**src/rtl/adder_arbiter.sv**
```systemverilog
// Round-robin arbiter that time-shares one external B-bit adder among N requesters.
// Operands are latched on grant, and the result is returned with a one-cycle done pulse.
module adder_arbiter #(
  parameter int B  = 12,
  parameter int N  = 4,
  parameter int PW = 2
) (
  input  logic           clk,
  input  logic           rst,
  input  logic [N-1:0]   req,
  input  logic [N*B-1:0] a_in,
  input  logic [N*B-1:0] b_in,
  input  logic [N-1:0]   cin_in,
  output logic [N-1:0]   gnt,
  output logic [N-1:0]   done,
  output logic [B-1:0]   s_out,
  output logic           cout_out,
  output logic           busy,
  output logic [B-1:0]   add_a,
  output logic [B-1:0]   add_b,
  output logic           add_cin,
  input  logic [B-1:0]   add_s,
  input  logic           add_cout
);

  typedef enum logic [1:0] {IDLE, EXEC, DONE} state_t;

  state_t        state_reg;
  logic [PW-1:0] ptr_reg;
  logic [PW-1:0] owner_reg;
  logic [N-1:0]  gnt_reg;
  logic [N-1:0]  done_reg;
  logic [B-1:0]  s_reg;
  logic          cout_reg;
  logic [B-1:0]  a_reg;
  logic [B-1:0]  b_reg;
  logic          cin_reg;

  logic [PW-1:0] cand_idx [N];
  logic [B-1:0]  a_slice  [N];
  logic [B-1:0]  b_slice  [N];
  logic [PW-1:0] win_idx;
  logic          win_valid;
  logic [PW-1:0] ptr_next;

  // cand_idx[gi] is the requester examined at search offset gi from the pointer.
  genvar gi;
  generate
    for (gi = 0; gi < N; gi++) begin : g_cand
      logic [PW:0] sum;
      assign sum          = {1'b0, ptr_reg} + (PW+1)'(gi);
      assign cand_idx[gi] = (sum >= (PW+1)'(N)) ? PW'(sum - (PW+1)'(N)) : PW'(sum);
      assign a_slice[gi]  = a_in[gi*B +: B];
      assign b_slice[gi]  = b_in[gi*B +: B];
    end
  endgenerate

  // Scan from the farthest offset down so the nearest set request wins.
  always_comb begin
    win_valid = 1'b0;
    win_idx   = '0;
    for (int k = N - 1; k >= 0; k--) begin
      if (req[cand_idx[k]]) begin
        win_valid = 1'b1;
        win_idx   = cand_idx[k];
      end
    end
  end

  assign ptr_next = (owner_reg == PW'(N - 1)) ? '0 : owner_reg + PW'(1);

  always_ff @(posedge clk) begin
    if (rst) begin
      state_reg <= IDLE;
      ptr_reg   <= '0;
      owner_reg <= '0;
      gnt_reg   <= '0;
      done_reg  <= '0;
      s_reg     <= '0;
      cout_reg  <= 1'b0;
      a_reg     <= '0;
      b_reg     <= '0;
      cin_reg   <= 1'b0;
    end else begin
      case (state_reg)
        IDLE: begin
          if (win_valid) begin
            a_reg     <= a_slice[win_idx];
            b_reg     <= b_slice[win_idx];
            cin_reg   <= cin_in[win_idx];
            gnt_reg   <= N'(1) << win_idx;
            owner_reg <= win_idx;
            state_reg <= EXEC;
          end
        end
        EXEC: begin
          s_reg     <= add_s;
          cout_reg  <= add_cout;
          done_reg  <= gnt_reg;
          state_reg <= DONE;
        end
        DONE: begin
          done_reg  <= '0;
          gnt_reg   <= '0;
          ptr_reg   <= ptr_next;
          state_reg <= IDLE;
        end
        default: state_reg <= IDLE;
      endcase
    end
  end

  assign gnt      = gnt_reg;
  assign done     = done_reg;
  assign s_out    = s_reg;
  assign cout_out = cout_reg;
  assign busy     = (state_reg != IDLE);
  assign add_a    = a_reg;
  assign add_b    = b_reg;
  assign add_cin  = cin_reg;

endmodule
```
**config.mk**
```make
export PLATFORM = asap7
export DESIGN_NAME = adder_arbiter
export DESIGN_NICKNAME = d
export VERILOG_FILES = /design/src/rtl/adder_arbiter.sv
export SDC_FILE = /design/constraint.sdc
export NUM_CORES = 1
export LEC_CHECK = 0
export ABC_AREA = 1
export BUFFER_PORTS_ARGS = -buffer_cell BUFx3_ASAP7_75t_R
export CORE_MARGIN = 1
export CORE_UTILIZATION = 47
export CORNER = TC
export CTS_BUF_LIST = BUFx8_ASAP7_75t_R
export DETAILED_ROUTE_END_ITERATION = 8
export GPL_TIMING_DRIVEN = 0
export PLACE_DENSITY_LB_ADDON = 0.3
export SLEW_MARGIN = 10
export SYNTH_ARGS = -nofsm -noshare
export SYNTH_HDL_FRONTEND = slang
export SYNTH_SLANG_ARGS = --single-unit
```
**constraint.sdc**
```tcl
# times in ps, capacitances in fF
create_clock -name clk -period 325 [get_ports clk]
set_input_delay 32.5 -clock clk [delete_from_list [all_inputs] [get_ports clk]]
set_output_delay 32.5 -clock clk [all_outputs]
set_load 0.5 [all_outputs]
```
==> run_results.csv <==
group,metric,value,unit
drt,drt-m2-wl,470,um
global_routing,track_usage,10.20,%
drt,drc,0,
die,die_x,12.74,um
die,dieArea,162.4,sq um
final_layout,finalNonFillerCells,751,
critical_path,r2r_cells,14,
logic_synthesis,syn_nets,584,
hold_path,hold_depth,3,
drt,drtAntennaViolNets,0,
logic_synthesis,synth_seq_cells,52,
timing,min_period_over_period,105.2,%
clock_tree,cts_tree,"done",
logic_synthesis,synth_cell_types,29,
critical_path,start_kind,"flip-flop",
die,fp-row-count,39,
drt,dr.pass1.iters,4,
critical_path,worstPathArrival,381,ps
critical_path,slowest_stage,"DFFHQNx1",
placed_design,post-dp-hpwl,1075,um
placed_design,port_buffers,164,
final_layout,multi_input_area,33.18,sq um
die,core_area,112.6,sq um
status,violations,"setup timing",
status,status,"complete, but fails checks",
final_layout,fill_cells,638,
critical_path,crit_path_max_incr_delay,59,ps
die,io_pins,166,
placed_design,gp_congestion,0.5367,
logic_synthesis,synth_top_area_share,27.96,%
timing,drv_slew,0,
flow_run,cap_violations,0,
placed_design,placed_cells,707,
logic_synthesis,synthArstFlopShare,0,%
critical_path,crit_chain,"BUFx12, BUFx12f, XOR2x1, NOR2x1, NOR2x1, AOI21x1, BUFx3, NAND2x2, BUFx6f, BUFx12f, NAND3x1, AOI21x1, NOR2x1, AOI21x1",
timing,skew,3.072,ps
global_routing,grt_pass1_vias,4811,
critical_path,cp.required,364,ps
logic_synthesis,synth-xor-area-share,0.9140,%
critical_path,rr_endpoint,"add_a[7]",
critical_path,crit_type,"reg2reg",
drt,post_drt_wl_per_cell,1.810,um
final_layout,syn_to_final_growth,43.74,%
power,p_per_area,10620,mW/mm^2
timing,finalHoldViolations,0,
timing,maxSlewHeadroom,77.84,%
clock_tree,htreeDepth,2,
timing,max_freq,2924,MHz
logic_synthesis,synthTopCellsByArea,"DFFHQNx1 28%, AOI21x1 11%, OAI21x1 9.7%",
timing,setup_viol,28,
hold_path,hp-start,"b_in[39]",
logic_synthesis,yosys.area_share.simple,22.69,%
logic_synthesis,ys_seq_area_share,27.96,%
global_routing,overflow,0,
final_layout,drive_gt1_share,49.33,%
critical_path,r2r-start,"ptr_reg[0]",
logic_synthesis,syn_area,54.24,sq um
logic_synthesis,ys.flop_type,"DFFHQNx1",
logic_synthesis,yosysTopAreaCell,"DFFHQNx1",
power,ir_drop,5.248,mV
logic_synthesis,syn_avg_cell_area,0.1166,sq um
final_layout,insertedDiodeCount,0,
logic_synthesis,synth-compound-area-share,35.99,%
drt,m4_wirelength,107,um
timing,setup_ws,-16.97,ps
hold_path,min_to,"add_b[3]",
logic_synthesis,yosysWarningCount,1,
drt,vias,4712,
clock_tree,numClockSinks,52,
timing,rsz0062_at_grt,"yes",
final_layout,seq_area,15.18,sq um
drt,via_per_inst,6.274,
clock_tree,cts_buffers,5,
critical_path,worstPathMaxFanout,7,
timing,fin_hold_ws,1.041,ps
clock_tree,clock_path_buffers,2,
logic_synthesis,synth_comb_area_leader,"compound AO/OA/AOI/OAI gates",
logic_synthesis,synth_fa_ha_area_share,0,%
final_layout,nets,791,
drt,drtIter0Drc,56,
placed_design,place_ws,-46.95,ps
global_routing,grt_pass1_wl,2169,um
clock_tree,clk_latency,50,ps
power,power_leakage,76.89,nW
drt,drt_wl_total,1359,um
critical_path,setup.worst_path.end_class,"flip-flop",
logic_synthesis,synth.most_common_cell,"INVx1",
clock_tree,cts_root_buf,"BUFx8",
logic_synthesis,syn_inst,465,
critical_path,rrSetupSlack,-17,ps
drt,m3WireLength,677,um
clock_tree,path_clk_slew,22,ps
die,start_util,48.17,%
timing,min_period,342.0,ps
power,fin_total_pwr,0.8276,mW
hold_path,hp-class,"in2reg",
die,die_h,12.74,um
logic_synthesis,synth_common_cells,"83 x INVx1, 52 x DFFHQNx1, 51 x AO21x1, 51 x AOI21x1, 45 x OAI21x1",
global_routing,grt_max_degree,19,
timing,worst_slew_pin_slew,70.91,ps
## per-layer routing
metal  vias to the layer above  GRT usage (%)  part of all wire [%]
M2                        2394          20.35                    35
M7                           -              0                     0
M5                           0          4.791                   7.7
M6                           0              0                     0
M4                         121          3.223                   7.9
M3                         279          21.38                    50
M1                        1918              -                     -
## power breakdown
group	total [mW]	leakage (nW)	internal, mW	switching (mW)
clock network	0.132	1.60	0.0593	0.0724
logic	0.442	63.5	0.226	0.215
registers	0.254	11.8	0.243	0.0113
## critical path: cells and delay by family (launching register included)
kind | cells | cell delay [ps]
buffers and inverters | 5 | 121
AND/OR/NAND/NOR | 5 | 73
flip-flops | 1 | 59
AO/OA/AOI/OAI | 3 | 44
XOR/XNOR | 1 | 30
## worst max-delay path by stage
stage | startpoint | endpoint | slack [ps] | depth (start not counted)
floorplan | ptr_reg[0] | add_b[11] | -20 | 12
global placement | ptr_reg[0] | add_b[11] | -44 | 12
detailed placement | ptr_reg[0] | add_a[0] | -47 | 12
CTS | ptr_reg[0] | add_a[3] | -14 | 13
global route | ptr_reg[0] | add_b[2] | -29 | 14
finish | ptr_reg[0] | add_a[7] | -17 | 14
## timing repair
| action | in CTS | in global routing |
|---|---|---|
| pin swaps | 34 | 27 |
| gates resized for setup | 47 | 5 |
| endpoints found under the setup margin | 29 | 30 |
| hold buffers | 0 | 6 |
| gates cloned | 4 | 0 |
| setup buffers | 26 | 0 |
| endpoints found under the hold margin | 0 | 6 |
## area by class of cell
type | count | share of cell area (%)
buffer | 29 | 4.582
clock buffer | 5 | 1.122
clock inverter | 3 | 0.6920
inverter | 86 | 5.050
multi-input combinational | 298 | 42.57
sequential | 52 | 19.47
tap | 78 | 2.918
timing repair buffer | 200 | 23.60
## cell families (layout without fill, tap and decap cells)
family / after synthesis / count (layout)
flops: 52 / 52
buf+inv: 115 / 323
compound gates: 184 / 184
simple gates: 111 / 111
xor+xnor: 3 / 3
## cells in the final DEF (no fill, tap or decap), drive strengths merged
| master | instances |
|---|---|
| XOR2 | 2 |
| AO21 | 51 |
| AOI21 | 51 |
| AND2 | 31 |
| XNOR2 | 1 |
| AND3 | 5 |
| OA211 | 1 |
| INV | 88 |
| NOR2 | 36 |
| OA21 | 31 |
| OAI21 | 45 |
| NAND2 | 10 |
| DFFHQN | 52 |
| BUF | 234 |
| OR3 | 10 |
| OR2 | 1 |
| CKINVDC | 1 |
| AO32 | 5 |
| NAND3 | 18 |
## stage by stage
stage	instance area (sq um)	util (%)	setup TNS, ps
global route	77.96	69.24	-689.2
global placement	70.98	63.04	-975.6
finish	77.96	69.24	-363.2
floorplan	54.35	-	-312.3
CTS	77.22	68.58	-296.8
detailed placement	70.98	63.04	-1078
(Power assumes the default switching activity.)
